[src/rtl/r_type_multicycle_controller.sv]
// Multicycle controller for R-type instructions.
// Sequences FETCH -> DECODE -> EXECUTE -> WRITEBACK per instruction, decodes the
// function field to an ALU select, counts retired instructions and traps to sticky
// HALT (syscall) or ERROR (illegal instruction, fetch timeout) states.
//
// Ports:
//   clk, reset            clock and synchronous active-high reset
//   start, stop           run control (stop takes effect after the current instruction)
//   mem_ready             instruction word valid this cycle
//   opcode, function_code instruction[31:26] and instruction[5:0]
//   mem_req               instruction fetch request
//   ir_write, pc_write    capture instruction / advance PC (same cycle as mem_ready)
//   alu_out_write         ALU output register enable (EXECUTE)
//   reg_write             register file write enable (WRITEBACK)
//   select_bits_ALU       ALU operation select
//   busy, halted, error   status flags; err_code 01 illegal, 10 fetch timeout
//   instr_count           retired instructions, wraps modulo 2^CNT_W
//   state                 current FSM state encoding
module r_type_multicycle_controller #(
  parameter int unsigned TIMEOUT = 15,
  parameter int unsigned CNT_W   = 16
) (
  input  logic             clk,
  input  logic             reset,
  input  logic             start,
  input  logic             stop,
  input  logic             mem_ready,
  input  logic [5:0]       opcode,
  input  logic [5:0]       function_code,
  output logic             mem_req,
  output logic             ir_write,
  output logic             pc_write,
  output logic             alu_out_write,
  output logic             reg_write,
  output logic [2:0]       select_bits_ALU,
  output logic             busy,
  output logic             halted,
  output logic             error,
  output logic [1:0]       err_code,
  output logic [CNT_W-1:0] instr_count,
  output logic [2:0]       state
);

  typedef enum logic [2:0] {
    StIdle      = 3'b000,
    StFetch     = 3'b001,
    StDecode    = 3'b010,
    StExecute   = 3'b011,
    StWriteback = 3'b100,
    StHalt      = 3'b101,
    StError     = 3'b110
  } state_t;

  localparam logic [5:0] FunctSyscall = 6'b001100;
  // Wait counter value on the last allowed cycle without mem_ready.
  localparam logic [7:0] TimeoutLast  = 8'(TIMEOUT - 1);

  state_t           state_q;
  logic [7:0]       wait_q;
  logic             stop_pend_q;
  logic             mem_req_q;
  logic             alu_out_write_q;
  logic             reg_write_q;
  logic [2:0]       alu_sel_q;
  logic             busy_q;
  logic             halted_q;
  logic             error_q;
  logic [1:0]       err_code_q;
  logic [CNT_W-1:0] instr_count_q;

  logic             funct_legal;
  logic [2:0]       funct_sel;

  always_comb begin
    funct_legal = 1'b1;
    funct_sel   = 3'b000;
    case (function_code)
      6'b100000: funct_sel = 3'b010; // add
      6'b100010: funct_sel = 3'b100; // sub
      6'b100100: funct_sel = 3'b000; // and
      6'b100101: funct_sel = 3'b001; // or
      6'b100111: funct_sel = 3'b111; // nor
      6'b101010: funct_sel = 3'b011; // slt
      6'b000000: funct_sel = 3'b110; // sll
      6'b000010: funct_sel = 3'b101; // srl
      default:   funct_legal = 1'b0;
    endcase
  end

  // Outputs are registered alongside the state so they change with it. The ALU
  // select is captured from the decoded function field on DECODE exit and held
  // through WRITEBACK.
  always_ff @(posedge clk) begin
    if (reset) begin
      state_q         <= StIdle;
      wait_q          <= '0;
      stop_pend_q     <= 1'b0;
      mem_req_q       <= 1'b0;
      alu_out_write_q <= 1'b0;
      reg_write_q     <= 1'b0;
      alu_sel_q       <= 3'b000;
      busy_q          <= 1'b0;
      halted_q        <= 1'b0;
      error_q         <= 1'b0;
      err_code_q      <= 2'b00;
      instr_count_q   <= '0;
    end else begin
      alu_out_write_q <= 1'b0;
      reg_write_q     <= 1'b0;
      if (stop && (state_q inside {StFetch, StDecode, StExecute, StWriteback})) begin
        stop_pend_q <= 1'b1;
      end
      case (state_q)
        StIdle: begin
          if (start) begin
            state_q     <= StFetch;
            mem_req_q   <= 1'b1;
            busy_q      <= 1'b1;
            stop_pend_q <= stop; // start wins, stop stays pending
          end
        end
        StFetch: begin
          if (mem_ready) begin
            state_q   <= StDecode;
            mem_req_q <= 1'b0;
            wait_q    <= '0;
          end else if (wait_q == TimeoutLast) begin
            state_q    <= StError;
            mem_req_q  <= 1'b0;
            busy_q     <= 1'b0;
            error_q    <= 1'b1;
            err_code_q <= 2'b10;
            wait_q     <= '0;
          end else begin
            wait_q <= wait_q + 8'd1;
          end
        end
        StDecode: begin
          if (opcode != 6'b000000) begin
            state_q    <= StError;
            busy_q     <= 1'b0;
            error_q    <= 1'b1;
            err_code_q <= 2'b01;
          end else if (function_code == FunctSyscall) begin
            state_q  <= StHalt;
            busy_q   <= 1'b0;
            halted_q <= 1'b1;
          end else if (!funct_legal) begin
            state_q    <= StError;
            busy_q     <= 1'b0;
            error_q    <= 1'b1;
            err_code_q <= 2'b01;
          end else begin
            state_q         <= StExecute;
            alu_out_write_q <= 1'b1;
            alu_sel_q       <= funct_sel;
          end
        end
        StExecute: begin
          state_q     <= StWriteback;
          reg_write_q <= 1'b1;
        end
        StWriteback: begin
          instr_count_q <= instr_count_q + 1'b1;
          alu_sel_q     <= 3'b000;
          if (stop_pend_q || stop) begin
            state_q     <= StIdle;
            busy_q      <= 1'b0;
            stop_pend_q <= 1'b0;
          end else begin
            state_q   <= StFetch;
            mem_req_q <= 1'b1;
          end
        end
        StHalt, StError: begin
          // Sticky until reset.
        end
        default: begin
          state_q <= StIdle;
          busy_q  <= 1'b0;
        end
      endcase
    end
  end

  // Fetch capture must coincide with the cycle the word is valid.
  assign ir_write        = (state_q == StFetch) && mem_ready && !reset;
  assign pc_write        = ir_write;
  assign mem_req         = mem_req_q;
  assign alu_out_write   = alu_out_write_q;
  assign reg_write       = reg_write_q;
  assign select_bits_ALU = alu_sel_q;
  assign busy            = busy_q;
  assign halted          = halted_q;
  assign error           = error_q;
  assign err_code        = err_code_q;
  assign instr_count     = instr_count_q;
  assign state           = state_q;

endmodule

[config.mk]
export PLATFORM = asap7
export DESIGN_NAME = r_type_multicycle_controller
export DESIGN_NICKNAME = d
export VERILOG_FILES = /design/src/rtl/r_type_multicycle_controller.sv
export SDC_FILE = /design/constraint.sdc
export NUM_CORES = 1
export LEC_CHECK = 0
export ABC_CLOCK_PERIOD_IN_PS = 598
export BUFFER_PORTS_ARGS = -buffer_cell BUFx2_ASAP7_75t_R
export CAP_MARGIN = 25
export CORE_MARGIN = 2
export CORE_UTILIZATION = 40
export CORNER = TC
export DETAILED_ROUTE_END_ITERATION = 6
export PLACE_DENSITY = 0.74
export SYNTH_ARGS = -nofsm -noshare
export SYNTH_HDL_FRONTEND = slang
export SYNTH_SLANG_ARGS = --single-unit
[constraint.sdc]
# times in ps, capacitances in fF
create_clock -name clk -period 598 [get_ports clk]
set_clock_uncertainty 15 [all_clocks]
set_input_delay 89.7 -clock clk [delete_from_list [all_inputs] [get_ports clk]]
set_output_delay 89.7 -clock clk [all_outputs]
set_load 5 [all_outputs]
==> results.md, run 1 <==
- Cell Rows: 33
- Total gr overflow: 0
- Crit Path Max Fanout: 15
- Power Total: 262 uW
- Cell Pwr Density: 6850 nW/um^2
- R2R setup slack: 211 ps
- Tot GR Track Use: 0.0459
- Post-synthesis xor/xnor area fraction: 0.0451
- DPL Wire Length: 500 um
- NetSw: 106 uW
- Resized cells post-CTS: 0
- Clk buf depth: 2
- Via Count: 2393
- Synthesized-area fraction occupied by and/or/nand/nor cells: 0.321
- Synth warn: 1
- Mapped Nets: 291
- Pre-CTS setup slack: 219 ps
- Compound-Gate Fraction of Synth Area: 0.197
- I/O pins: 49
- CTS sink cnt: 39
- Worst reg2reg endpoint: instr_count[9]$_SDFFE_PP0P_
- Final Hold Vio Count: 0
- Slew @ Worst Pin: 190 ps
- Worst Hold Depth: 1
- Final TNS setup: 0 ps
- Min-delay src: error$_SDFFE_PP0P_
- Diode count: 0
- Synth Area per Inst: 0.120 um^2
- Final setup margin: 189 ps
- Outcome: finished, final reports clean
- Critical path type: reg -> out
- Post-CTS setup buffers: 0
- Clock Power Share: 0.174
- Number of hold buffers added after cts: 0
- Register share of total power: 0.415
- Max Clock Freq: 2440 MHz
- Clk slew on worst S/H paths: 41 ps
- Vias in the first global route: 2225
- CP Data Required Time: 493 ps
- Library cells used by synthesis: 32
- Synthesized flop and latch total: 39
- I/O Buffers: 48
- 1st-pass router iterations: 2
- Remaining antenna violation count after routing: 0
- DR iter-0 viols: 47
- Layout filler cell count: 428
- GPL Wtd Cong: 0.531
- Root buffer cell: BUFx2
- Peak VDD IR: 2.08 mV
- Setup crit end kind: primary output
- RSZ-0062 raised after global routing: false
- Pleak: 34.2 nW
- Sw Ratio: 0.404
- Final cell count without fillers: 385
- Crit start category: flop
- Area delta synth->final: 16.0%
- Min-Delay Endpoint: error$_SDFFE_PP0P_
- Residual DRC: 0
- Die Ht: 13.1 um
- Type of the tightest min-delay check: reg -> reg
- R2R cell count: 5
- Period utilization: 0.684
- Via/cell ratio: 6.22
- Critical path arrival: 304 ps
- WL per Instance: 1.64 um
- Die Span X: 13.1 um
- Combinational power share: 0.411
- Final nets: 335
- Sequential fraction of the synthesis area: 0.345
- First-pass GRT wire length: 1030 um
- CTS tree: built
- Syn Std Cell Area: 33.0 um^2
- Core Area: 80.4 um^2
- Adder-cell share of the synthesized area: 0
- Layout cell share with drive strength beyond 1: 0.339
- Clock latency on the worst-skew pair: 56 ps
- MaxCap Viol Count: 0
- Largest net degree at the start of global routing: 28
- Reg-to-reg startpoint: state[0]$_SDFFE_PP0P_
- Post-Synthesis Cells: 274
- Total Wirelength: 631 um
- Crit path time final: 409 ps
- Main combinational cell family by area after synthesis: simple AND/OR/NAND/NOR gates
- Initial core utilization: 0.410
- CTS Buf Count: 5
- H-tree Lvls: 2
- Final Setup Violations: 0
- Worst slew margin: 0.406
- Die ar.: 171 um^2
- Max-slew violations: 0
- Placed cell count: 377
- Internal Power: 156 uW
## power by group through the flow
stage	clock network, mW	logic, mW	registers (mW)
after detailed placement	0	0.108	0.112
after CTS	0.0459	0.108	0.109
after floorplan	0	0.101	0.103
after global routing	0.0480	0.113	0.110
after global placement	0	0.108	0.112
final	0.0455	0.108	0.109
## per-layer routing
| metal | wire, um | track usage | share of wire | vias to the layer above |
|---|---|---|---|---|
| M2 | 260 | 0.104 | 0.41 | 1237 |
| M6 | 0 | 0 | 0 | 0 |
| M3 | 275 | 0.0848 | 0.44 | 123 |
| M7 | 0 | 0 | 0 | - |
| M4 | 82 | 0.0252 | 0.13 | 21 |
| M5 | 12 | 0.0111 | 0.019 | 0 |
| M1 | - | - | - | 1012 |
## how the worst max path moves through the flow
stage | depth (start not counted) | start | endpoint | slack [ps]
6_report | 4 | state[2]$_SDFFE_PP0P_ | pc_write | 189
5_1_grt | 4 | state[2]$_SDFFE_PP0P_ | pc_write | 174
4_1_cts | 4 | state[2]$_SDFFE_PP0P_ | ir_write | 187
3_5_place_dp | 5 | state[0]$_SDFFE_PP0P_ | instr_count[9]$_SDFFE_PP0P_ | 219
3_3_place_gp | 5 | state[0]$_SDFFE_PP0P_ | instr_count[9]$_SDFFE_PP0P_ | 223
2_1_floorplan | 4 | state[0]$_SDFFE_PP0P_ | pc_write | 267
## worst max-delay path, cell delays in order (launching register included)
cell	delay (ps)
DFFHQNx1	108
NAND2x2	49
OR3x1	40
NOR2x1	18
BUFx2	33
## area by class of cell
cell class,instances,area (um^2),area share
multi-input cells,176,18.6,0.486
flip-flops and latches,39,11.4,0.297
repair buffers,48,3.50,0.0915
inverters,48,2.13,0.0557
well taps,66,1.92,0.0503
clock buffers,6,0.569,0.0149
clock inverters,2,0.175,0.00457
## metrics by stage
| stage | utilization | hold slack, ps | area [um^2] |
|---|---|---|---|
| final | 0.476 | 37.5 | 38.2 |
| after global routing | 0.476 | 39.7 | 38.2 |
| after CTS | 0.476 | 38.1 | 38.2 |
| after detailed placement | 0.467 | 39.1 | 37.5 |
| after global placement | 0.467 | 39.4 | 37.5 |
| after floorplan | - | 37.0 | 33.0 |
## state kept, by name, summed over array words and instances, names as in the netlist
signal,count
instr_count,16
state,3
err_code,2
error,1
stop_pend_q,1
halted,1
reg_write,1
alu_out_write,1
select_bits_ALU,3
busy,1
wait_q,8
mem_req,1
## cells by family after synthesis
| kind of cell | Yosys count |
|---|---|
| compound gates | 54 |
| xor+xnor | 9 |
| buf+inv | 59 |
| flops | 39 |
| simple gates | 113 |
## Yosys cell counts, drive strengths merged
cell | instances | area [um^2]
AOI211 | 3 | 0.525
AND3 | 17 | 1.50
AOI21 | 9 | 1.05
NOR3 | 2 | 0.321
AO22 | 1 | 0.146
XNOR2 | 9 | 1.49
AO32 | 2 | 0.233
AO221 | 2 | 0.292
INV | 48 | 2.13
NOR2 | 18 | 1.57
AND2 | 13 | 1.14
AND4 | 5 | 0.510
OR5 | 7 | 0.816
OR3 | 19 | 1.66
OR4 | 10 | 1.02
AO21 | 10 | 0.875
DFFHQN | 39 | 11.4
OAI21 | 10 | 1.17
OA211 | 5 | 0.583
AO211 | 2 | 0.467
BUF | 11 | 0.904
OA21 | 8 | 0.816
OA33 | 1 | 0.146
AOI221 | 1 | 0.204
NAND2 | 11 | 1.08
OR2 | 11 | 0.962
## cells in the final DEF, fill, tap and decap left out, drive strengths merged, types with 3 or more instances in the layout
cell    instances
AND2           13
OR5             7
OR4            10
NOR2           18
AOI211          3
OA211           5
XNOR2           9
NAND2          11
AND4            5
BUF            54
OAI21          10
INV            50
OR2            11
AO21           10
AOI21           9
DFFHQN         39
OR3            19
OA21            8
AND3           17
Power figures use the tool's default switching activity.
==> run 2: changes to the inputs <==
- ABC_CLOCK_PERIOD_IN_PS: 598 -> 335
- PLACE_DENSITY: 0.74 -> 0.76
- clock period: 598 -> 335 ps (I/O delays scaled with it)
==> run 2 against run 1 <==
Die area stayed put. Design area up 4.3%. Flip-flop and latch count did not move. Critical endpoint unchanged. Setup slack lost 170 ps.
==> results.md, run 2 (same netlist as run 1, synthesis figures left out) <==
- Final setup margin: 15.0 ps (was 189 ps)
- Cell Rows: 33 (unchanged)
- WL per Instance: 1.64 um (about the same)
- I/O Buffers: 48 (unchanged)
- RSZ-0062 raised after global routing: false (unchanged)
- Initial core utilization: 0.410 (unchanged)
- M3 WL: 296 um (was 275 um)
- Sw Ratio: 0.373 (was 0.404)
- Max Clock Freq: 3120 MHz
- Area delta synth->final: 21.0% (was 16.0%)
- M2 Wirelength: 257 um (was 260 um)
- Period utilization: 0.955
- Utilization after layout: 0.496 (was 0.476)
- Crit path cell chain: BUFx6f -> NAND2x2 -> OR3x2 -> NOR2x1 -> BUFx3 (was NAND2x2 -> OR3x1 -> NOR2x1 -> BUFx2)
- DPL Wire Length: 533 um (was 500 um)
- Final Hold Vio Count: 0 (unchanged)
- CTS Buf Count: 5 (unchanged)
- Die ar.: 171 um^2 (unchanged)
- Commonest non-fill, non-tap cell in the layout: BUFx2 (unchanged)
- Type of the tightest min-delay check: in -> reg (was reg -> reg)
- DR iter-0 viols: 42 (was 47)
- Die Ht: 13.1 um (unchanged)
- Critical path arrival: 255 ps (was 304 ps)
- Slew @ Worst Pin: 82.2 ps (was 190 ps)
- Final nets: 348 (was 335)
- Crit Path Max Fanout: 11 (was 15)
- Setup crit end kind: primary output (unchanged)
- Total gr overflow: 0 (unchanged)
- Core Area: 80.4 um^2 (unchanged)
- Final Setup Violations: 0 (unchanged)
- Clk buf depth: 2 (unchanged)
- Pleak: 37.3 nW (was 34.2 nW)
- First-pass GRT wire length: 1080 um (was 1030 um)
- 1st-pass router iterations: 2 (unchanged)
- Largest register FFs: 16 (unchanged)
- Outcome: finished, final reports clean (unchanged)
- Clock Power Share: 0.200 (was 0.174)
- Vias in the first global route: 2317 (was 2225)
- Residual DRC: 0 (unchanged)
- H-tree Lvls: 2 (unchanged)
- Slowest CP cell: DFFHQNx1 (unchanged)
- Final TNS setup: 0 ps (unchanged)
- NetSw: 191 uW (was 106 uW)
- Via Count: 2525 (was 2393)
- Internal Power: 322 uW (was 156 uW)
- I/O pins: 49 (unchanged)
- GPL Wtd Cong: 0.529 (was 0.531)
- Worst slew margin: 0.743 (was 0.406)
- Cell Pwr Density: 12900 nW/um^2 (was 6850 nW/um^2)
- Number of hold buffers added after cts: 0 (unchanged)
- Layout cell share with drive strength beyond 1: 0.367 (was 0.339)
- Tot GR Track Use: 0.0480 (was 0.0459)
- Total Wirelength: 653 um (was 631 um)
- Most frequent cells in the layout: BUFx2, INVx1, DFFHQNx1, NOR2x1, OR3x1 (was BUFx2, INVx1, DFFHQNx1, OR3x1, NOR2x1)
- M4 WL post-DR: 87 um (was 82 um)
- Final Hold Slack: 14.6 ps (was 37.5 ps)
- Die Span X: 13.1 um (unchanged)
- Max-slew violations: 0 (unchanged)
- Final instance area: 39.9 um^2 (was 38.2 um^2)
- Crit start category: flop (unchanged)
- Combinational power share: 0.462 (was 0.411)
- Placed Instance Area: 38.5 um^2 (was 37.5 um^2)
- CP Data Required Time: 270 ps (was 493 ps)
- CTS sink cnt: 39 (unchanged)
- Critical path type: reg -> out (unchanged)
- Crit path time final: 320 ps
- Via/cell ratio: 6.34 (was 6.22)
- Worst stage delay on the critical path: 64 ps (was 108 ps)
- Largest net degree at the start of global routing: 18 (was 28)
- Register share of total power: 0.338 (was 0.415)
- Clock latency on the worst-skew pair: 55 ps (was 56 ps)
- Peak VDD IR: 3.89 mV (was 2.08 mV)
- Pre-CTS setup slack: 26.0 ps (was 219 ps)
- Remaining antenna violation count after routing: 0 (unchanged)
- Clk slew on worst S/H paths: 39 ps (was 41 ps)
- CTS tree: built (unchanged)
- Root buffer cell: BUFx2 (unchanged)
- Diode count: 0 (unchanged)
- MaxCap Viol Count: 0 (unchanged)
run 2: cell count changes in the layout (fill, tap and decap cells not counted):
cell / before / now
BUFx10: 1 / 0
BUFx2: 53 / 51
BUFx24: 0 / 1
BUFx3: 0 / 12
BUFx4f: 0 / 2
BUFx6f: 0 / 3
INVx3: 1 / 0
INVx5: 1 / 0
OR3x1: 19 / 18
OR3x2: 0 / 1
run 2: layout make-up:
class / count / area, um^2
flip-flops and latches: 39 / 11.4
well taps: 66 / 1.92
fillers: 463 / 40.5
repair buffers: 61 / 4.84
multi-input cells: 176 / 18.6
inverters: 48 / 2.13
clock buffers: 8 / 1.04
run 2: routing by layer:
metal | track usage | up-vias | part of all wire
M1 | - | 1039 | -
M2 | 0.108 | 1320 | 0.39
M3 | 0.0909 | 145 | 0.45
M4 | 0.0273 | 21 | 0.13
M5 | 0.00894 | 0 | 0.017
M6 | 0 | 0 | 0
M7 | 0 | - | 0
run 2: path summary, 6_finish.rpt:
check                             start                     endpoint  slack, ps  cells past startpoint
setup / recovery  state[2]$_SDFFE_PP0P_                     pc_write         15                      5
hold / removal         function_code[4]     alu_out_write$_SDFF_PP0_         15                      4
setup reg to reg  state[1]$_SDFFE_PP0P_  instr_count[7]$_SDFFE_PP0P_         19                      7
hold reg to reg      error$_SDFFE_PP0P_           error$_SDFFE_PP0P_         39                      1
run 2: timing repair:
action | CTS | global route
setup endpoints to repair | 2 | 2
resized for setup | 1 | 6
setup buffers | 2 | 0
run 2: power groups by stage:
stage,clock network (mW),logic [mW],registers [mW]
after CTS,0.104,0.234,0.173
after global routing,0.108,0.248,0.174
after floorplan,0,0.181,0.184
after global placement,0,0.225,0.181
after detailed placement,0,0.226,0.181
final,0.103,0.237,0.173
run 2: critical path, delay by kind of cell (launching register included):
kind	cells	cell delay, ps
DFF	1	64
and+or+nand+nor	3	79
buffers and inverters	2	54
run 2: metrics by stage:
| stage | cells | power [mW] |
|---|---|---|
| 2_1_floorplan | 274 | 0.364 |
| 3_3_place_gp | 388 | 0.406 |
| 3_5_place_dp | 388 | 0.408 |
| 4_1_cts | 398 | 0.511 |
| 5_1_grt | 398 | 0.531 |
| 6_report | 398 | 0.513 |
==> run 3: changes to the inputs <==
- CORE_UTILIZATION: 40 -> 51
- PLACE_DENSITY: 0.76 -> 0.9
==> run 3 against run 2 <==
Global-route usage is 0.68 points higher. Critical path depth did not move. Design area fell by 1.9%. Maximum frequency up 1.0%. Hold slack improved by 4.8 ps. Largest power group unchanged.
==> results.md, run 3 (same netlist as run 1, synthesis figures left out) <==
- Outcome: finished, final reports clean (unchanged)
- Cell Pwr Density: 12300 nW/um^2 (was 12900 nW/um^2)
- Final setup margin: 18.2 ps (was 15.0 ps)
- DR iter-0 viols: 60 (was 42)
- Tot GR Track Use: 0.0549 (was 0.0480)
- Clk slew on worst S/H paths: 35 ps (was 39 ps)
- Min-Delay Endpoint: stop_pend_q$_SDFF_PP0_ (was alu_out_write$_SDFF_PP0_)
- Vias in the first global route: 2309 (was 2317)
- Total gr overflow: 0 (unchanged)
- Clk buf depth: 2 (unchanged)
- WL per Instance: 1.67 um (was 1.64 um)
- H-tree Lvls: 2 (unchanged)
- CP Data Required Time: 270 ps (about the same)
- Residual DRC: 0 (unchanged)
- Core Area: 62.2 um^2 (was 80.4 um^2)
- Critical path arrival: 252 ps (was 255 ps)
- Commonest non-fill, non-tap cell in the layout: BUFx2 (unchanged)
- Die Ht: 12.0 um (was 13.1 um)
- Remaining antenna violation count after routing: 0 (unchanged)
- Root buffer cell: BUFx2 (unchanged)
- Min-delay src: stop (was function_code[4])
- Worst Hold Depth: 3 (was 4)
- R2R cell count: 6 (was 7)
- DPL Wire Length: 533 um (about the same)
- Max-slew violations: 0 (unchanged)
- Setup crit end kind: primary output (unchanged)
- Largest register FFs: 16 (unchanged)
- MaxCap Viol Count: 0 (unchanged)
- Via Count: 2485 (was 2525)
- Final Setup Violations: 0 (unchanged)
- GPL Wtd Cong: 0.522 (was 0.529)
- Clock latency on the worst-skew pair: 53 ps (was 55 ps)
- Most frequent cells in the layout: BUFx2, INVx1, DFFHQNx1, OR3x1, NOR2x1 (was BUFx2, INVx1, DFFHQNx1, NOR2x1, OR3x1)
- Final TNS setup: 0 ps (unchanged)
- Slew @ Worst Pin: 72.6 ps (was 82.2 ps)
- Cell Rows: 29 (was 33)
- Type of the tightest min-delay check: in -> reg (unchanged)
- Total Wirelength: 653 um (unchanged)
- Crit Path Max Fanout: 10 (was 11)
- Peak VDD IR: 3.59 mV (was 3.89 mV)
- Die ar.: 145 um^2 (was 171 um^2)
- Worst reg2reg endpoint: instr_count[7]$_SDFFE_PP0P_ (unchanged)
- CTS Buf Count: 5 (unchanged)
- Area delta synth->final: 18.7% (was 21.0%)
- 1st-pass router iterations: 2 (unchanged)
- Critical path type: reg -> out (unchanged)
- CTS sink cnt: 39 (unchanged)
- Pre-CTS setup slack: 30.6 ps (was 26.0 ps)
- R2R setup slack: 26 ps (was 19 ps)
- I/O Buffers: 48 (unchanged)
- Diode count: 0 (unchanged)
- Period utilization: 0.946 (was 0.955)
- Crit start category: flop (unchanged)
- Crit path time final: 317 ps (was 320 ps)
- RSZ-0062 raised after global routing: false (unchanged)
- Pleak: 36.2 nW (was 37.3 nW)
- Utilization after layout: 0.630 (was 0.496)
- Final Hold Vio Count: 0 (unchanged)
- Initial core utilization: 0.531 (was 0.410)
- Final nets: 348 (unchanged)
- Worst slew margin: 0.773 (was 0.743)
- Largest net degree at the start of global routing: 21 (was 18)
- Max Clock Freq: 3160 MHz (was 3120 MHz)
- CTS tree: built (unchanged)
- Die Span X: 12.0 um (was 13.1 um)
- First-pass GRT wire length: 1080 um (about the same)
- I/O pins: 49 (unchanged)
- Via/cell ratio: 6.37 (was 6.34)
- Reg-to-reg startpoint: instr_count[1]$_SDFFE_PP0P_ (was state[1]$_SDFFE_PP0P_)
- Layout cell share with drive strength beyond 1: 0.364 (was 0.367)
==> run 3: changes by cell type in the layout (fill, tap and decap cells not counted) <==
cell / change
BUFx10: +1
BUFx2: +4
BUFx24: -1
BUFx4f: -1
BUFx6f: -3
OR3x1: +1
OR3x2: -1
==> run 3: worst max-delay path by stage <==
stage,start,to,slack (ps),cells past startpoint
floorplan,state[0]$_SDFFE_PP0P_,instr_count[11]$_SDFFE_PP0P_,30,6
global placement,instr_count[1]$_SDFFE_PP0P_,instr_count[7]$_SDFFE_PP0P_,36,6
detailed placement,instr_count[1]$_SDFFE_PP0P_,instr_count[7]$_SDFFE_PP0P_,31,6
CTS,state[2]$_SDFFE_PP0P_,ir_write,6,5
global route,state[1]$_SDFFE_PP0P_,pc_write,7,5
finish,state[1]$_SDFFE_PP0P_,pc_write,18,5
==> run 3: critical path, cell delays in order, from the launching register on <==
cell and delay, ps:
DFFHQNx1 61, BUFx3 32, NAND2x2 21, OR3x1 37, NOR2x1 14, BUFx2 30
==> run 3: area by class of cell <==
type                       instances  area (um^2)
clock buffer                       8        0.714
timing repair buffer              61         4.67
sequential                        39         11.4
multi-input combinational        176         18.6
inverter                          48         2.13
fill                             339         23.0
tap                               58         1.69
==> run 3: per-stage QoR <==
step                      instance area [um^2]  hold WS, ps  cells  total power [mW]
final                                     39.1         19.5    390             0.483
after global routing                      39.1         16.3    390             0.499
after CTS                                 39.0         18.7    389             0.482
after detailed placement                  38.2         39.2    380             0.408
after global placement                    38.2         38.7    380             0.406
after floorplan                           33.0         37.0    274             0.364
==> run 3: power by group <==
| group | switching [mW] | internal, mW |
|---|---|---|
| Sequential | 0.0101 | 0.164 |
| Clock | 0.0437 | 0.0335 |
| Combinational | 0.134 | 0.0978 |
| Total | 0.188 | 0.295 |
==> run 3: what timing repair did <==
action                                  CTS  global route
pin swaps                                 0             1
resized for setup                         0             1
hold buffers                              0             0
endpoints found under the setup margin    2             2
setup buffers                             1             1
==> run 3: per-layer routing <==
layer | GRT usage | up-vias | wire length, um
M6 | 0 | 0 | 0
M2 | 0.121 | 1281 | 260
M3 | 0.104 | 150 | 301
M1 | - | 1038 | -
M4 | 0.0256 | 16 | 75
M7 | 0 | - | 0
M5 | 0.0163 | 0 | 17
